[src/rtl/imem_loader.sv]
// Packs UART bytes MSB-first into words and writes them to IF-stage imem; optional IMEM_LOADER_CHECKSUM_EN adds XOR check.
// Latency: write strobe one cycle after the 4th byte; halt word ends the load (DONE, or CHK when checksum built).
// Backpressure: none; every rx strobe is consumed, including one landing in the WRITE cycle.
module imem_loader #(
  parameter int                NB_REG    = 32,
  parameter int                NB_WIDHT  = 9,
  parameter int                NB_BYTE   = 8,
  parameter logic [NB_REG-1:0] HALT_WORD = 32'hFFFFFFFF
) (
  input  logic                  i_clk,
  input  logic                  i_reset,
  input  logic                  i_start,
  input  logic [NB_BYTE-1:0]    i_rx_data,
  input  logic                  i_rx_valid,
  output logic                  o_dunit_w_en,
  output logic [NB_WIDHT-1:0]   o_dunit_addr,
  output logic [NB_REG-1:0]     o_dunit_data,
  output logic                  o_dunit_clk_en,
  output logic                  o_busy,
  output logic                  o_done,
  output logic                  o_error,
  output logic [NB_WIDHT-2:0]   o_word_count
);

  localparam logic [NB_WIDHT-1:0] ADDR_LAST = {{(NB_WIDHT-2){1'b1}}, 2'b00};
  localparam int                  NB_SR     = NB_REG - NB_BYTE;

  typedef enum logic [2:0] {
    ST_IDLE,
    ST_RECV,
    ST_WRITE,
`ifdef IMEM_LOADER_CHECKSUM_EN
    ST_CHK,
`endif
    ST_DONE,
    ST_ERROR
  } state_t;

  state_t                state_q, state_d;
  logic [1:0]            idx_q, idx_d;
  logic [NB_SR-1:0]      sr_q, sr_d;
  logic [NB_WIDHT-1:0]   addr_q, addr_d;
  logic [NB_REG-1:0]     data_q, data_d;
  logic [NB_WIDHT-2:0]   wc_q, wc_d;
`ifdef IMEM_LOADER_CHECKSUM_EN
  logic [NB_BYTE-1:0]    csum_q, csum_d;
`endif

  always_ff @(posedge i_clk) begin
    if (i_reset) begin
      state_q <= ST_IDLE;
      idx_q   <= '0;
      sr_q    <= '0;
      addr_q  <= '0;
      data_q  <= '0;
      wc_q    <= '0;
`ifdef IMEM_LOADER_CHECKSUM_EN
      csum_q  <= '0;
`endif
    end else begin
      state_q <= state_d;
      idx_q   <= idx_d;
      sr_q    <= sr_d;
      addr_q  <= addr_d;
      data_q  <= data_d;
      wc_q    <= wc_d;
`ifdef IMEM_LOADER_CHECKSUM_EN
      csum_q  <= csum_d;
`endif
    end
  end

  always_comb begin
    state_d = state_q;
    idx_d   = idx_q;
    sr_d    = sr_q;
    addr_d  = addr_q;
    data_d  = data_q;
    wc_d    = wc_q;
`ifdef IMEM_LOADER_CHECKSUM_EN
    csum_d  = csum_q;
`endif
    case (state_q)
      ST_IDLE, ST_DONE, ST_ERROR: begin
        if (i_start) begin
          state_d = ST_RECV;
          addr_d  = '0;
          wc_d    = '0;
          idx_d   = '0;
`ifdef IMEM_LOADER_CHECKSUM_EN
          csum_d  = '0;
`endif
        end
      end
      ST_RECV: begin
        if (i_rx_valid) begin
          sr_d  = {sr_q[NB_SR-NB_BYTE-1:0], i_rx_data};
          idx_d = idx_q + 2'd1;
`ifdef IMEM_LOADER_CHECKSUM_EN
          csum_d = csum_q ^ i_rx_data;
`endif
          if (idx_q == 2'd3) begin
            data_d  = {sr_q, i_rx_data};
            state_d = ST_WRITE;
          end
        end
      end
      ST_WRITE: begin
        wc_d = wc_q + (NB_WIDHT-1)'(1);
        if (data_q == HALT_WORD) begin
`ifdef IMEM_LOADER_CHECKSUM_EN
          // a byte landing in this cycle is already the checksum byte
          state_d = ST_CHK;
          if (i_rx_valid)
            state_d = (i_rx_data == csum_q) ? ST_DONE : ST_ERROR;
`else
          state_d = ST_DONE;
`endif
        end else if (addr_q == ADDR_LAST) begin
          state_d = ST_ERROR;
        end else begin
          addr_d  = addr_q + NB_WIDHT'(4);
          state_d = ST_RECV;
          // idx_q has wrapped to 0, so this byte becomes byte 0 of the next word
          if (i_rx_valid) begin
            sr_d  = {sr_q[NB_SR-NB_BYTE-1:0], i_rx_data};
            idx_d = idx_q + 2'd1;
`ifdef IMEM_LOADER_CHECKSUM_EN
            csum_d = csum_q ^ i_rx_data;
`endif
          end
        end
      end
`ifdef IMEM_LOADER_CHECKSUM_EN
      ST_CHK: begin
        if (i_rx_valid)
          state_d = (i_rx_data == csum_q) ? ST_DONE : ST_ERROR;
      end
`endif
      default: state_d = ST_IDLE;
    endcase
  end

  always_comb begin
    o_busy = (state_q == ST_RECV) || (state_q == ST_WRITE);
`ifdef IMEM_LOADER_CHECKSUM_EN
    o_busy = o_busy || (state_q == ST_CHK);
`endif
  end

  assign o_dunit_w_en   = (state_q == ST_WRITE);
  assign o_dunit_addr   = addr_q;
  assign o_dunit_data   = data_q;
  assign o_dunit_clk_en = !o_busy;
  assign o_done         = (state_q == ST_DONE);
  assign o_error        = (state_q == ST_ERROR);
  assign o_word_count   = wc_q;

endmodule

[config.mk]
export PLATFORM = ihp-sg13g2
export DESIGN_NAME = imem_loader
export DESIGN_NICKNAME = d
export VERILOG_FILES = /design/src/rtl/imem_loader.sv
export SDC_FILE = /design/constraint.sdc
export NUM_CORES = 1
export LEC_CHECK = 0
export BUFFER_PORTS_ARGS = -buffer_cell sg13g2_buf_2
export CAP_MARGIN = 40
export CELL_PAD_IN_SITES_DETAIL_PLACEMENT = 1
export CELL_PAD_IN_SITES_GLOBAL_PLACEMENT = 2
export CORE_MARGIN = 17
export CORE_UTILIZATION = 39
export CTS_BUF_LIST = sg13g2_buf_8
export DETAILED_ROUTE_END_ITERATION = 8
export PLACE_DENSITY_LB_ADDON = 0.1
export SYNTH_ARGS = -nofsm -noshare
export SYNTH_HDL_FRONTEND = slang
export SYNTH_SLANG_ARGS = --single-unit
[constraint.sdc]
create_clock -name i_clk -period 1.4 [get_ports i_clk]
set_input_delay 0.14 -clock i_clk [delete_from_list [all_inputs] [get_ports i_clk]]
set_output_delay 0.14 -clock i_clk [all_outputs]
set_load 0.1 [all_outputs]
==> metrics, run 1 <==
crit start category=flip-flop; H-Tree Depth=4; final-layout fill cell count=1,199; Most used DFF post-synth=dfrbpq_1; Layout Nets=596; Req. time, crit path=1510 ps; synthesized area=6910 sq um; min Tclk post-route=1350 ps; outcome=finished with violations; Peak VDD IR=8640 uV; GRT Util Overall=0.0705; DR WL/cell=23.7 microns; failing checks=fanout limit; Setup Skew=5.12 ps; Worst EP arrival=1460 ps; vias=3,078; routability cong.=0.517; sequential area share after synthesis=0.539; core area=17,000 sq um; Fmax achieved=0.740 GHz; PortBufs=63; Root Driver=buf_8; HP Class=in -> reg; Seq cells post-synth=76; Hold Fails Final Rpt=0; Antenna Diode Count=0; Die Wd=167 microns; max-fanout violation count=1; Avg Inst Size Synth=17.5 sq um; 1st-iter DRT viols=113; Slew Viols, Final=0; grt total ovfl=0; Finished Cell Area=8800 sq um; fin crit share=0.965; drc violations=0; Rows=34; Hold WS=97.0 ps; die height=167 microns; CTS buffer count=17; dpl cell area=8200 sq um; Crit Path Class=reg -> reg; vias in the first global route=3,404; full die area=27,900 sq um; Rel. slew slack=0.869; post-DP HPWL=11,300 microns; Final WS setup=49.4 ps; synthesized netlist cell count=394; Least-Margin Pin Slew=329 ps; Worst-Skew Late Latency=230 ps; R2R setup slack=50 ps; synth warn=1; initial antenna violation count=0; dpl ws=-58.2 ps; IO Pins=66; Lkg Pwr=0.496 uW; final setup violation count=0; Worst-path clk slew=30 ps; Clock Path Buffers=2; RSZ-0062 raised after global routing=true; Worst Setup End Kind=flip-flop; CTS tree=built; Routed Antenna Nets=0; number of tapcells=0; Area Growth Syn to Fin=27.4%; Max Cap Viol=0; Layout Utilization=0.517; DRT Pass-1 Iters=4; Initial Utilization=0.406; share of cells above drive strength 1=0.236; first-pass GRT wire length=22,200 microns; PD cells=584 nW/um^2; CTS Sinks=76; critical-path maximum fanout=8; final wirelength=14,200 microns; Via-to-Cell Ratio=5.16; Synth cell types=35; pin count of the biggest net entering global routing=17
## power breakdown
group	internal (uW)	switching, uW
Combinational	222	304
Sequential	3020	26.9
Clock	916	648
## synthesized netlist by cell type (4+ instances only)
cell       n  area share
nor2_1    14       0.015
mux2_2     4       0.012
nand3_1    6      0.0079
inv_1     11      0.0087
nor3_1     5      0.0066
and3_1     6       0.011
buf_1     14       0.015
o21ai_1   11       0.014
nor2b_1   37       0.049
nand2b_1   8       0.011
nor4_1     4      0.0063
a221oi_1   5       0.011
nand4_1   12       0.019
xnor2_1    6       0.013
dfrbpq_1  76        0.54
a21oi_1   43       0.056
mux2_1    22       0.058
nand2_1   78       0.082
## path summary, 6_finish.rpt
path / end / start / cells past startpoint
worst min-delay path: o_dunit_data[5] / i_rx_data[5] / 3
worst max-delay path: sr_q[1] / o_dunit_data[29] / 6
worst max register to register: sr_q[1] / o_dunit_data[29] / 6
worst min register to register: o_dunit_data[29] / sr_q[21] / 2
## state kept, by name, indices dropped and copies added, names as in the netlist
signal,cells
idx_q,2
o_dunit_data,32
sr_q,24
o_word_count,8
state_q,3
o_dunit_addr,7
## stage by stage
step           std cells  TNS, ps  total power, uW
5_1_grt              597     -277             5310
3_3_place_gp         561        0             3560
3_5_place_dp         561     -598             3570
4_1_cts              594    -1.97             5140
2_1_floorplan        470    -4100             3500
6_report             597        0             5140
## cells in the final DEF (no fill, tap or decap), types with 3 or more instances in the layout
| cell | n |
|---|---|
| nor3_1 | 5 |
| buf_2 | 65 |
| dfrbpq_1 | 39 |
| nand2b_1 | 8 |
| mux2_1 | 22 |
| nor4_1 | 3 |
| buf_8 | 21 |
| xnor2_1 | 6 |
| nor4_2 | 3 |
| nand3b_1 | 3 |
| buf_1 | 47 |
| or2_1 | 3 |
| dfrbpq_2 | 37 |
| tiehi | 76 |
| inv_1 | 25 |
| nor2_1 | 14 |
| mux2_2 | 4 |
| a21oi_1 | 42 |
| a221oi_1 | 5 |
| nand2_1 | 77 |
| nand3_1 | 6 |
| o21ai_1 | 11 |
| buf_4 | 4 |
| and3_1 | 6 |
| nor2b_1 | 36 |
| nand4_1 | 12 |
## repair_timing
item                                   in CTS  in global routing
resized for setup                           2                 12
setup buffers                               1                  4
endpoints found under the hold margin       0                  0
hold buffers                                0                  0
cloned                                      0                  0
setup endpoints to repair                  15                 64
pin swaps                                   2                  5
## worst max-delay path, cell delays in order, from the launching register on
cell and delay, ps:
dfrbpq_2 190, nand4_1 170, nor4_2 240, and3_1 180, or3_2 160, buf_8 120
mux2_2 170
## logic make-up (layout without fill, tap and decap cells)
kind of cell,after synthesis,count (layout),share of synthesized area
AND/OR/NAND/NOR,184,184,0.232
flip-flops,76,76,0.539
AO/OA/AOI/OAI,63,63,0.0882
buffers and inverters,36,163,0.0551
multiplexers,26,26,0.0693
XOR/XNOR,7,7,0.0147
other,2,78,0.00210
## area by class of cell
class | count | area [sq um] | area share
Sequential cell | 76 | 3790 | 0.431
Multi-Input combinational cell | 280 | 2820 | 0.320
Timing Repair Buffer | 120 | 1080 | 0.123
Tie cell | 78 | 566 | 0.0643
Clock buffer | 17 | 401 | 0.0456
Clock inverter | 15 | 81.6 | 0.00928
Inverter | 11 | 61.7 | 0.00701
## routing by layer
metal | share of wire | track usage | routed length [microns]
Metal2 | 0.52 | 0.169 | 7410
Metal3 | 0.46 | 0.118 | 6560
Metal4 | 0.015 | 0 | 208
Metal5 | 0 | 0 | 0
(Power assumes the default switching activity.)
==> run 2: changes to the inputs <==
--- a/config.mk
+++ b/config.mk
@@ -16,2 +16,3 @@
 export PLACE_DENSITY_LB_ADDON = 0.1
+export SLEW_MARGIN = 0
 export SYNTH_ARGS = -nofsm -noshare
--- a/constraint.sdc
+++ b/constraint.sdc
@@ -3,2 +3,2 @@
 set_output_delay 0.14 -clock i_clk [all_outputs]
-set_load 0.1 [all_outputs]
+set_load 0.005 [all_outputs]
==> run 2 against run 1 <==
  * The run still ends with fanout limit unresolved
  * Combinational power decreased by 21%
  * Critical path depth increased by 1
  * Critical path type unchanged
  * Cell count decreased by 0.67%
  * Clock skew increased by 1.1 ps
  * Maximum frequency decreased by 2.2%
  * Critical endpoint is now sr_q[23]
  * Routed wire length increased by 2.1%
==> metrics, run 2 (synthesis results as in run 1) <==
Die Wd=167 microns (unchanged); crit start category=flip-flop (unchanged); Largest register FFs=32 (unchanged); IO Pins=66 (unchanged); Sw Ratio=0.166 (was 0.190); Antenna Diode Count=0 (unchanged); full die area=27,900 sq um (unchanged); Routed Antenna Nets=0 (unchanged); vias=3,142 (was 3,078); Root Driver=buf_8 (unchanged); Rel. slew slack=0.876 (was 0.869); CTS Sinks=76 (unchanged); Worst Setup End Kind=flip-flop (unchanged); Req. time, crit path=1510 ps (about the same); sequential share of power=0.616 (was 0.593); Clk network pwr share=0.299 (was 0.304); PD cells=564 nW/um^2 (was 584 nW/um^2); DR WL/cell=24.4 microns (was 23.7 microns); Setup Skew=6.20 ps (was 5.12 ps); PortBufs=63 (unchanged); Cells after DPL=562 (was 561); GRT Util Overall=0.0709 (was 0.0705); routability cong.=0.510 (was 0.517); fin crit share=0.986 (was 0.965); vias in the first global route=3,417 (was 3,404); post-DP HPWL=11,400 microns (was 11,300 microns); Fmax achieved=0.724 GHz (was 0.740 GHz); combinational cell fraction of total power=0.084 (was 0.102); RSZ-0062 raised after global routing=true (unchanged); number of tapcells=0 (unchanged); Rows=34 (unchanged); dpl cell area=8160 sq um (was 8200 sq um); min Tclk post-route=1380 ps (was 1350 ps); Slew Viols, Final=0 (unchanged); P_int=4120 uW (was 4160 uW); Crit Path Class=reg -> reg (unchanged); grt total ovfl=0 (unchanged); outcome=finished with violations (unchanged); max-fanout violation count=1 (unchanged); Clock Path Buffers=2 (unchanged); core area=17,000 sq um (unchanged); H-Tree Depth=4 (unchanged); most frequent cells in the layout=nand2_1, tiehi, buf_2 (unchanged); Worst-Skew Late Latency=230 ps (about the same); Hold Fails Final Rpt=0 (unchanged); Area Growth Syn to Fin=26.7% (was 27.4%); share of cells above drive strength 1=0.194 (was 0.236); Finished Cell Area=8750 sq um (was 8800 sq um); Max Cap Viol=0 (unchanged); die height=167 microns (unchanged); CTS buffer count=17 (unchanged); commonest non-fill, non-tap cell in the layout=nand2_1 (unchanged); Lkg Pwr=0.502 uW (was 0.496 uW); CTS tree=built (unchanged); Worst-path clk slew=30 ps (about the same); final setup violation count=0 (unchanged); Via-to-Cell Ratio=5.30 (was 5.16); Initial Utilization=0.406 (unchanged); Least-Margin Pin Slew=311 ps (was 329 ps); critical-path maximum fanout=4 (was 8); first-pass GRT wire length=22,300 microns (was 22,200 microns); Layout Nets=603 (was 596); pin count of the biggest net entering global routing=17 (unchanged); sw power=822 uW (was 978 uW); initial antenna violation count=0 (unchanged); final wirelength=14,500 microns (was 14,200 microns); failing checks=fanout limit (unchanged); Final Non-Filler Cells=593 (was 597); drc violations=0 (unchanged); HP Class=in -> reg (unchanged); Peak VDD IR=11,700 uV (was 8640 uV); Worst EP arrival=1490 ps (was 1460 ps); DRT Pass-1 Iters=4 (unchanged); 1st-iter DRT viols=88 (was 113)
run 2: changes by cell type in the layout (fill, tap and decap cells not counted), moves of 2 or more:
cell	change
buf_2	+10
buf_4	-4
buf_8	+2
dfrbpq_1	+33
dfrbpq_2	-33
inv_1	-10
run 2: routing by layer:
metal	wire length, microns	GRT usage
Metal2	7560	0.167
Metal3	6820	0.122
Metal5	0	0
Metal4	88	0
run 2: metrics by stage:
stage / utilization / setup WS (ps) / hold slack [ps] / power (uW) / TNS [ps]
final: 0.514 / 19.5 / 97.0 / 4940 / 0
after global placement: 0.479 / -58.9 / 280 / 3450 / -1120
after CTS: 0.505 / -9.24 / 78.3 / 4950 / -30.8
after global routing: 0.514 / -100 / 71.0 / 5110 / -2290
after detailed placement: 0.479 / -77.4 / 283 / 3460 / -1600
after floorplan: - / 119 / 246 / 3390 / 0
run 2: area by class of cell:
class	instances	area (sq um)
fillers	1182	8270
flip-flops and latches	76	3730
multi-input cells	280	2820
repair buffers	127	1160
tie cells	78	566
clock buffers	17	401
inverters	11	59.9
clock inverters	4	21.8
run 2: power groups by stage:
stage	combinational [uW]	clock [uW]	sequential, uW
5_1_grt	459	1600	3050
2_1_floorplan	329	0	3060
3_5_place_dp	384	0	3070
6_report	417	1480	3050
4_1_cts	386	1520	3050
3_3_place_gp	378	0	3070
run 2: path summary, 6_finish.rpt:
kind                         start          endpoint  slack (ps)  cells after the start
setup reg to reg  o_dunit_data[23]          sr_q[23]          20                      7
hold reg to reg            sr_q[4]  o_dunit_data[12]         290                      2
setup / recovery  o_dunit_data[23]          sr_q[23]          20                      7
hold / removal        i_rx_data[0]   o_dunit_data[0]         100                      3
run 2: repair_timing:
item                                    CTS  global route
setup buffers                             1             9
endpoints found under the setup margin   31            46
endpoints found under the hold margin     0             0
resized for setup                         0            20
hold buffers                              0             0
pin swaps                                 2             7
run 2: critical path: stages, from the launching register on:
cell and delay, ps:
dfrbpq_2 190, nand4_1 190, nor4_2 160, buf_2 140
and3_1 140, or3_2 150, buf_2 110, mux2_2 170
==> run 3: changes to the inputs <==
CELL_PAD_IN_SITES_DETAIL_PLACEMENT = not set   (was 1)
CELL_PAD_IN_SITES_GLOBAL_PLACEMENT = not set   (was 2)
CORE_UTILIZATION = 50   (was 39)
PLACE_DENSITY = 0.73   (was not set)
PLACE_DENSITY_LB_ADDON = not set   (was 0.1)
==> run 3 against run 2 <==
  * The flow still finishes with violations (fanout limit)
  * Clock skew is 2.3 ps lower
  * Non-clock buffer count fell by 4
  * Die area down 18%
  * Routed wire length is 7.9% lower
  * Sequential power barely moved
  * Power down 0.39%
  * Maximum frequency is 5.2% higher
  * Utilization is 14 points higher
  * Sequential cell count unchanged
==> metrics, run 3 (synthesis results as in run 1) <==
Largest register FFs=32 (unchanged); 1st-iter DRT viols=158 (was 88); H-Tree Depth=4 (unchanged); Metal3 Use GR=0.118 (was 0.122); HP Class=in -> reg (unchanged); critical-path maximum fanout=8 (was 4); routability cong.=0.542 (was 0.510); Total Power=4920 uW (was 4940 uW); Max Cap Viol=0 (unchanged); Setup Skew=3.91 ps (was 6.20 ps); IO Pins=66 (unchanged); Area Growth Syn to Fin=25.7% (was 26.7%); commonest non-fill, non-tap cell in the layout=nand2_1 (unchanged); Worst Setup End Kind=flip-flop (unchanged); CTS tree=built (unchanged); Finished Cell Area=8680 sq um (was 8750 sq um); R2R setup slack=90 ps (was 20 ps); final-layout fill cell count=680 (was 1,182); Initial Utilization=0.520 (was 0.406); CP max stage cell=dfrbpq_1 (was dfrbpq_2); CTS Hold Bufs=0 (unchanged); Req. time, crit path=1510 ps (about the same); number of tapcells=0 (unchanged); pin count of the biggest net entering global routing=17 (unchanged); grt total ovfl=0 (unchanged); max-fanout violation count=1 (unchanged); Slew Viols, Final=0 (unchanged); initial antenna violation count=0 (unchanged); core area=13,300 sq um (was 17,000 sq um); Rows=30 (was 34); Routed Antenna Nets=0 (unchanged); Worst EP arrival=1420 ps (was 1490 ps); Via-to-Cell Ratio=5.41 (was 5.30); Worst path max stage delay=210 ps (was 190 ps); share of cells above drive strength 1=0.183 (was 0.194); grt Metal4 use=0 (unchanged); outcome=finished with violations (unchanged); most frequent cells in the layout=nand2_1, tiehi, dfrbpq_1 (was nand2_1, tiehi, buf_2); CTS Sinks=76 (unchanged); GRT Util Overall=0.0797 (was 0.0709); Layout Nets=599 (was 603); Die Wd=152 microns (was 167 microns); die height=152 microns (was 167 microns); Least-Margin Pin Slew=347 ps (was 311 ps); Hold Fails Final Rpt=0 (unchanged); Worst-Skew Late Latency=220 ps (was 230 ps); drc violations=0 (unchanged); Crit Path Class=reg -> reg (unchanged); dpl cell area=8130 sq um (was 8160 sq um); final setup violation count=0 (unchanged); Peak VDD IR=4810 uV (was 11,700 uV); first-pass GRT wire length=21,100 microns (was 22,300 microns); min Tclk post-route=1310 ps (was 1380 ps); Antenna Diode Count=0 (unchanged); Rel. slew slack=0.862 (was 0.876); Fmax achieved=0.762 GHz (was 0.724 GHz); full die area=23,000 sq um (was 27,900 sq um); PD cells=567 nW/um^2 (was 564 nW/um^2); Root Driver=buf_8 (unchanged); crit start category=flip-flop (unchanged); CTS buffer count=17 (unchanged); GR Util Metal2=0.212 (was 0.167); GRT busiest layer=Metal2 (unchanged); vias in the first global route=3,255 (was 3,417); PortBufs=63 (unchanged); crit-path cells=nand4_1 > nor4_2 > and3_1 > or3_2 > buf_8 > mux2_2 (was nand4_1 > nor4_2 > buf_2 > and3_1 > or3_2 > buf_2 > mux2_2); final wirelength=13,300 microns (was 14,500 microns); Clock Path Buffers=2 (unchanged); DRT Pass-1 Iters=4 (unchanged); Worst-path clk slew=30 ps (about the same); Lkg Pwr=0.330 uW (was 0.502 uW); RSZ-0062 raised after global routing=false (was true); post-DP HPWL=10,600 microns (was 11,400 microns); DR WL/cell=22.6 microns (was 24.4 microns); fin crit share=0.937 (was 0.986); failing checks=fanout limit (unchanged); vias=3,187 (was 3,142)
## run 3: cell count changes in the layout (fill, tap and decap cells not counted), sizes merged
cell / delta
buf: -4
## run 3: worst max-delay path, delay by kind of cell, from the launching register on
family | cells | cell delay, ps
simple gates | 4 | 700
flops | 1 | 210
mux | 1 | 170
buf+inv | 1 | 110
## run 3: path summary, 6_finish.rpt
path                            to             start  depth (start not counted)
setup / recovery           sr_q[2]  o_dunit_data[30]                          6
hold / removal     o_dunit_data[0]      i_rx_data[0]                          3
setup reg to reg           sr_q[2]  o_dunit_data[30]                          6
hold reg to reg   o_dunit_data[22]          sr_q[14]                          2
## run 3: cell type report
type / count / area (sq um) / share of cell area
inverters: 11 / 59.9 / 0.00690
flip-flops and latches: 76 / 3740 / 0.431
repair buffers: 123 / 1090 / 0.126
clock inverters: 4 / 21.8 / 0.00251
clock buffers: 17 / 401 / 0.0462
multi-input cells: 280 / 2800 / 0.323
tie cells: 78 / 566 / 0.0652
## run 3: timing repair
action | in CTS | in global routing
pin swaps | 4 | 9
setup endpoints to repair | 23 | 37
resized for setup | 3 | 14
setup buffers | 2 | 6
## run 3: per-stage QoR
stage	utilization	setup WS, ps	TNS (ps)	hold WS [ps]	cells
2_1_floorplan	-	119	0	246	470
3_3_place_gp	0.612	-13.2	-38.2	278	561
3_5_place_dp	0.612	-41.6	-522	283	561
4_1_cts	0.646	-7.40	-19.9	83.6	584
5_1_grt	0.654	12.8	0	75.1	589
6_report	0.654	87.7	0	94.8	589
## run 3: layer usage
metal   share of wire  wire, microns
Metal5              0              0
Metal4          0.020            267
Metal3           0.43           5730
Metal2           0.55           7330
## run 3: report_power, final
part / internal (uW) / switching, uW
Combinational: 208 / 204
Clock: 891 / 572
Sequential: 3020 / 28.2
